**src/rtl/sb_turn_pkg.sv**
```systemverilog
// rtl/sb_turn_pkg.sv - shared encodings and target-mask helper for the turn sequencer
// Purpose: command encodings, FSM state enum and the sensor target-mask function
//          shared by sb_turn_sequencer and sb_pattern_debounce.
// Ports:   none (package).
package sb_turn_pkg;

   localparam int MAX_SENSORS = 32;

   localparam logic [2:0] CMD_STOP  = 3'd0;
   localparam logic [2:0] CMD_FWD   = 3'd1;
   localparam logic [2:0] CMD_LEFT  = 3'd2;
   localparam logic [2:0] CMD_RIGHT = 3'd3;
   localparam logic [2:0] CMD_UTURN = 3'd4;

   typedef enum logic [2:0] {
      IDLE   = 3'd0,
      LEAVE  = 3'd1,
      SEEK   = 3'd2,
      SETTLE = 3'd3,
      DONE   = 3'd4,
      ERR    = 3'd5
   } state_e;

   // One-hot pattern the robot must see once a manoeuvre has finished.
   // Bit n-1 is the leftmost sensor, bit 0 the rightmost.
   function automatic logic [MAX_SENSORS-1:0] target_mask(input logic [2:0] c, input int n);
      logic [MAX_SENSORS-1:0] one;
      logic [MAX_SENSORS-1:0] m;
      one = {{(MAX_SENSORS-1){1'b0}}, 1'b1};
      case (c)
         CMD_FWD:             m = one << (n / 2);
         CMD_LEFT, CMD_UTURN: m = one << (n - 1);
         CMD_RIGHT:           m = one;
         default:             m = '0;
      endcase
      return m;
   endfunction

endpackage

```
**src/rtl/sb_pattern_debounce.sv**
```systemverilog
// rtl/sb_pattern_debounce.sv - sensor/target comparator with saturating match counter
// Purpose: flags a sensor/target match and counts consecutive matching cycles
//          while the sequencer is searching or settling.
// Ports:   clk_i, rst_ni   clock, asynchronous active-low reset
//          run_i           counting enabled (SEEK or SETTLE)
//          sensors_i       current line-sensor pattern
//          target_i        one-hot target pattern
//          match_o         sensors_i equals target_i this cycle
//          stable_o        match count has reached DEBOUNCE_CYC
module sb_pattern_debounce
   import sb_turn_pkg::*;
#(
   parameter int N_SENSORS    = 3,
   parameter int DEBOUNCE_CYC = 1000,
   parameter int CW           = 26
) (
   input  logic                 clk_i,
   input  logic                 rst_ni,
   input  logic                 run_i,
   input  logic [N_SENSORS-1:0] sensors_i,
   input  logic [N_SENSORS-1:0] target_i,
   output logic                 match_o,
   output logic                 stable_o
);

   logic [CW-1:0] cnt_q, cnt_d;

   assign match_o  = (sensors_i == target_i);
   assign stable_o = (cnt_q == CW'(DEBOUNCE_CYC));

   // Any mismatch (or leaving the search phases) restarts the run from zero.
   always_comb begin
      cnt_d = cnt_q;
      if (!run_i || !match_o) begin
         cnt_d = '0;
      end else if (cnt_q != '1) begin
         cnt_d = cnt_q + CW'(1);
      end
   end

   always_ff @(posedge clk_i or negedge rst_ni) begin
      if (!rst_ni) begin
         cnt_q <= '0;
      end else begin
         cnt_q <= cnt_d;
      end
   end

endmodule

```
**src/rtl/sb_turn_sequencer.sv**
```systemverilog
// rtl/sb_turn_sequencer.sv - line-follower manoeuvre sequencer with debounced completion
// Purpose: accepts one manoeuvre per start/done handshake, steers motor control and
//          reports completion once the target sensor pattern is stable.
//          Optional timeout watchdog enabled by defining SB_TURN_TIMEOUT_EN.
// Ports:   clk_50     system clock
//          rst_n      asynchronous active-low reset
//          start      command strobe, sampled only when idle
//          cmd        0 STOP, 1 FWD, 2 LEFT, 3 RIGHT, 4 UTURN, 5-7 illegal
//          sensors    line sensors, 1 = on line, MSB = leftmost
//          busy       manoeuvre in progress
//          done       one-cycle completion pulse
//          error      sticky timeout / illegal-command flag
//          motor_cmd  command to motor control, same encoding as cmd
module sb_turn_sequencer
   import sb_turn_pkg::*;
#(
   parameter int N_SENSORS    = 3,
   parameter int DEBOUNCE_CYC = 1000,
   parameter int TIMEOUT_CYC  = 50000000,
   parameter int CW           = 26
) (
   input  logic                 clk_50,
   input  logic                 rst_n,
   input  logic                 start,
   input  logic [2:0]           cmd,
   input  logic [N_SENSORS-1:0] sensors,
   output logic                 busy,
   output logic                 done,
   output logic                 error,
   output logic [2:0]           motor_cmd
);

   localparam int CTR = N_SENSORS / 2;

   if ((N_SENSORS < 3) || ((N_SENSORS % 2) == 0) || (N_SENSORS > MAX_SENSORS) ||
       (DEBOUNCE_CYC < 1) || (longint'(TIMEOUT_CYC) >= (longint'(1) << CW))) begin : g_bad_cfg
      $error("sb_turn_sequencer: illegal parameter set");
   end

   state_e               state_q, state_d;
   logic [2:0]           cmd_q, cmd_d;
   logic                 busy_q, busy_d;
   logic                 done_q, done_d;
   logic                 error_q, error_d;
   logic [2:0]           motor_q, motor_d;

   logic [N_SENSORS-1:0] target;
   logic                 node;
   logic [2:0]           steer;
   logic                 run;
   logic                 match;
   logic                 stable;
   logic                 timeout_hit;

   assign target = N_SENSORS'(target_mask(cmd_q, N_SENSORS));
   assign node   = &sensors;
   // At a crossing node every sensor is on line; drive straight through it.
   assign steer  = node ? CMD_FWD : cmd_q;
   assign run    = (state_q == SEEK) || (state_q == SETTLE);

   sb_pattern_debounce #(
      .N_SENSORS    (N_SENSORS),
      .DEBOUNCE_CYC (DEBOUNCE_CYC),
      .CW           (CW)
   ) u_debounce (
      .clk_i     (clk_50),
      .rst_ni    (rst_n),
      .run_i     (run),
      .sensors_i (sensors),
      .target_i  (target),
      .match_o   (match),
      .stable_o  (stable)
   );

`ifdef SB_TURN_TIMEOUT_EN
   logic          active;
   logic          accept;
   logic [CW-1:0] to_q, to_d;

   assign active = (state_q == LEAVE) || (state_q == SEEK) || (state_q == SETTLE);
   assign accept = start && !active && (cmd != CMD_STOP) && (cmd <= CMD_UTURN);
   // Fires on the cycle whose increment would bring the count to TIMEOUT_CYC.
   assign timeout_hit = active && (to_q >= CW'(TIMEOUT_CYC - 1));

   always_comb begin
      to_d = to_q;
      if (accept) begin
         to_d = '0;
      end else if (active && (to_q != '1)) begin
         to_d = to_q + CW'(1);
      end
   end

   always_ff @(posedge clk_50 or negedge rst_n) begin
      if (!rst_n) begin
         to_q <= '0;
      end else begin
         to_q <= to_d;
      end
   end
`else
   assign timeout_hit = 1'b0;
`endif

   // DONE and ERR last one cycle and behave as IDLE, so a new start is taken
   // on the same cycle the done pulse (or error) becomes visible.
   always_comb begin
      state_d = state_q;
      cmd_d   = cmd_q;
      busy_d  = busy_q;
      done_d  = 1'b0;
      error_d = error_q;
      motor_d = motor_q;
      case (state_q)
         IDLE, DONE, ERR: begin
            state_d = IDLE;
            busy_d  = 1'b0;
            motor_d = CMD_STOP;
            if (start) begin
               if (cmd == CMD_STOP) begin
                  state_d = DONE;
                  done_d  = 1'b1;
                  error_d = 1'b0;
               end else if (cmd > CMD_UTURN) begin
                  state_d = ERR;
                  error_d = 1'b1;
               end else begin
                  cmd_d   = cmd;
                  busy_d  = 1'b1;
                  error_d = 1'b0;
                  if (cmd == CMD_UTURN) begin
                     state_d = LEAVE;
                     motor_d = CMD_LEFT;
                  end else begin
                     state_d = SEEK;
                     motor_d = node ? CMD_FWD : cmd;
                  end
               end
            end
         end
         LEAVE: begin
            motor_d = CMD_LEFT;
            if (!sensors[CTR]) begin
               state_d = SEEK;
               motor_d = steer;
            end
         end
         SEEK: begin
            motor_d = steer;
            if (match) begin
               state_d = SETTLE;
            end
         end
         SETTLE: begin
            motor_d = steer;
            if (!match) begin
               state_d = SEEK;
            end else if (stable) begin
               state_d = DONE;
               done_d  = 1'b1;
               busy_d  = 1'b0;
               motor_d = CMD_STOP;
            end
         end
         default: begin
            state_d = IDLE;
            busy_d  = 1'b0;
            motor_d = CMD_STOP;
         end
      endcase
      if (timeout_hit) begin
         state_d = ERR;
         error_d = 1'b1;
         busy_d  = 1'b0;
         done_d  = 1'b0;
         motor_d = CMD_STOP;
      end
   end

   always_ff @(posedge clk_50 or negedge rst_n) begin
      if (!rst_n) begin
         state_q <= IDLE;
         cmd_q   <= CMD_STOP;
         busy_q  <= 1'b0;
         done_q  <= 1'b0;
         error_q <= 1'b0;
         motor_q <= CMD_STOP;
      end else begin
         state_q <= state_d;
         cmd_q   <= cmd_d;
         busy_q  <= busy_d;
         done_q  <= done_d;
         error_q <= error_d;
         motor_q <= motor_d;
      end
   end

   assign busy      = busy_q;
   assign done      = done_q;
   assign error     = error_q;
   assign motor_cmd = motor_q;

endmodule

```
**config.mk**
```make
export PLATFORM = ihp-sg13g2
export DESIGN_NAME = sb_turn_sequencer
export DESIGN_NICKNAME = d
export VERILOG_FILES = /design/src/rtl/sb_turn_pkg.sv /design/src/rtl/sb_pattern_debounce.sv /design/src/rtl/sb_turn_sequencer.sv
export SDC_FILE = /design/constraint.sdc
export NUM_CORES = 1
export LEC_CHECK = 0
export BUFFER_PORTS_ARGS = -buffer_cell sg13g2_buf_2
export CORE_ASPECT_RATIO = 0.75
export CORE_MARGIN = 25
export CORE_UTILIZATION = 30
export CTS_BUF_LIST = sg13g2_buf_16
export CTS_CLUSTER_DIAMETER = 120
export DETAILED_ROUTE_END_ITERATION = 12
export PLACE_DENSITY = 0.46
export SKIP_CTS_REPAIR_TIMING = 1
export SLEW_MARGIN = 25
export SYNTH_ARGS = -nofsm -noshare
export SYNTH_HDL_FRONTEND = slang
export SYNTH_SLANG_ARGS = --single-unit
```
**constraint.sdc**
```tcl
create_clock -name clk_50 -period 1.25 [get_ports clk_50]
set_clock_uncertainty 0.15 [all_clocks]
set_input_delay 0.0625 -clock clk_50 [delete_from_list [all_inputs] [get_ports clk_50]]
set_output_delay 0.0625 -clock clk_50 [all_outputs]
set_load 0.1 [all_outputs]
```
==> out/results.tsv <==
metric	value	unit
status	finished, violations left	
failing checks	setup timing	
die area	27200	µm²
RSZ-0062 raised after global routing	yes	
Worst Path Arrival	1.24	ns
leak pwr	467.9	nW
max-slew violations	0	
dpl cell area	4665	µm²
CTS Sinks	38	
critical path class	reg2reg	
DR WL/cell	23.06	µm
fmax	0.7429	GHz
Post-DRT Antenna Nets	0	
Ant. Diodes	0	
critical path startpoint	u_debounce.cnt_q[3]	
worst-path cell chain	nand4_1 -> buf_1 -> or4_1 -> a21o_1 -> buf_8 -> or3_2 -> a21oi_2	
initial DRC count	94	
prevailing post-synth register cell	dfrbpq_1	
worst hold path class	in2reg	
DR pass1 iterations	5	
Via density	5.763	
Fin Setup TNS	-1.665	ns
synthesized area per cell	16.14	µm²
number of gates on the worst path with buffers counted	7	
number of global-route vias before repair	2149	
Unique masters post-synth	31	
Tmin final	1.346	ns
Residual DRC	0	
largest net degree at the start of global routing	9	
Max VDD drop	8101	µV
mapped cell area	3937	µm²
Num CTS Buffers	9	
clk root buf	buf_16	
final instance area	5374	µm²
Final setup viols	32	
Slew @ Worst Pin	0.2887	ns
Crit. End Element	register	
PD cells	598.0	nW/µm²
share of the synthesized area in the top cell type	47.28	%
gp weighted congestion	0.4700	
final net count	363	
Final Hold Vio Count	0	
relative slew slack	88.49	%
Synth warnings	1	
Vias	2040	
synth cell count leaders	38 x dfrbpq_1, 21 x o21ai_1, 20 x a21oi_1	
CP Launch Type	register	
post-DP HPWL	6203	µm
gate count after technology mapping	244	
peak per-stage delay on the critical path	0.17	ns
Worst path top cell family by delay	simple AND/OR/NAND/NOR gates	
CTS tree	built	
Total Wirelength	8164	µm
worst hold start	start	
grt ovf	0	
ratio of final minimum period to clock period	107.7	%
I/O pin count	15	
WP data required	1.14	ns
total track usage	4.078	%
max-fanout violation count	0	
Port Buffers	14	
syn nets	253	
Yosys reg bits	38	
post-route core utilization	43.24	%
total core area	12430	µm²
die width	182.3	µm
most frequent cell after synthesis	dfrbpq_1	
Die Y	149.2	µm
maximum fanout along the worst path	7	
Reg2Reg Depth	7	
r2r startpoint	u_debounce.cnt_q[3]	
tap cell count	0	
post-route setup slack	-0.09612	ns
later-pin clock latency in the skew report	0.16	ns
first-pass GRT wire length	12440	µm
post-synthesis sequential area ratio	47.28	%
fillcell total	778	
Max-cap violations	0	
# rows	25	
Slowest cell on crit path	dfrbpq_1	
CP Buf/Inv Count	2	
hold depth	4	
cell accounting for the most synthesized area	dfrbpq_1	
Starting Density	31.68	%
Layout area overhead	36.50	%
antenna violations before repair	0	
share of layout cells above drive strength 1	22.03	%
r2r setup slk	-0.1	ns
H-tree depth	3	
synth top area cells	dfrbpq_1 47%, o21ai_1 4.8%, xnor2_1 4.8%	
Longest Clk Path Bufs	2	
clock transition at the registers of the reported paths	0.02	ns
==> sequential cells by signal, indices dropped and copies added (netlist names) <==
signal            flops
cmd_q                 3
busy                  1
state_q               3
done                  1
error                 1
u_debounce.cnt_q     26
motor_cmd             3
==> final cells by class <==
class,instances,area (µm²),share of cell area [%]
multi-input combinational,189,2052,38.18
sequential,38,1874,34.88
timing repair buffer,106,974.3,18.13
clock inverter,2,10.89,0.2026
clock buffer,9,408.2,7.596
inverter,10,54.43,1.013
==> tightest hold or removal path, stage by stage <==
cell and delay, ns:
buf_2 0.06, nand3_1 0.04, a21oi_1 0.07, a21o_1 0.08
==> metal layers <==
metal	GRT usage [%]	wire, µm	vias to the layer above
Metal1	-	-	1127
Metal2	8.307	3907	902
Metal3	7.988	4231	9
Metal4	0	21	2
Metal5	0	3	-
==> kinds of logic after synthesis <==
family                    after synthesis  synth area share, %
DFF                                    38                47.28
AOI/OAI and AO/OA                      57                14.70
xor gates and xnor gates               15                5.530
and+or+nand+nor                       117                29.36
buffers and inverters                  17                3.134
==> per-stage QoR <==
step                hold slack (ns)  setup WS (ns)  cells  power [W]
finish                      0.03598       -0.09612    354   0.003214
global route                0.06023        -0.1801    354   0.003282
CTS                        -0.05573        -0.1217    338   0.003224
detailed placement           0.1236        -0.1060    327   0.001749
global placement             0.1251        -0.1358    327   0.001750
floorplan                  0.009508        -0.1095    244   0.001693
==> worst paths after layout <==
kind,end
min reg2reg,error
min in group asynchronous,u_debounce.cnt_q[0]
max reg2reg,u_debounce.cnt_q[13]
max in group asynchronous,motor_cmd[1]
min,state_q[0]
max,u_debounce.cnt_q[13]
==> power breakdown <==
group,switching (W),internal [W]
Sequential,0.00000145,0.00164
Clock,0.000416,0.00105
Combinational,0.0000578,0.0000453
Total,0.000475,0.00274
==> placed cells by master, fill, tap and decap left out, types with 5 or more instances in the layout <==
cell	synthesis	routed
a21o_1	8	8
nand4_1	6	6
nand2b_1	5	5
nand3_1	12	12
buf_16	0	10
a21oi_2	4	5
xnor2_1	13	13
and4_1	8	7
inv_1	10	12
buf_1	5	69
nor3_2	1	7
a21oi_1	20	19
buf_2	1	25
nor2_1	19	18
dfrbpq_1	38	31
or2_1	10	10
nor4_2	2	5
nor3_1	14	8
nand2_1	13	13
dfrbpq_2	0	7
o21ai_1	21	21
(Power assumes the default switching activity.)
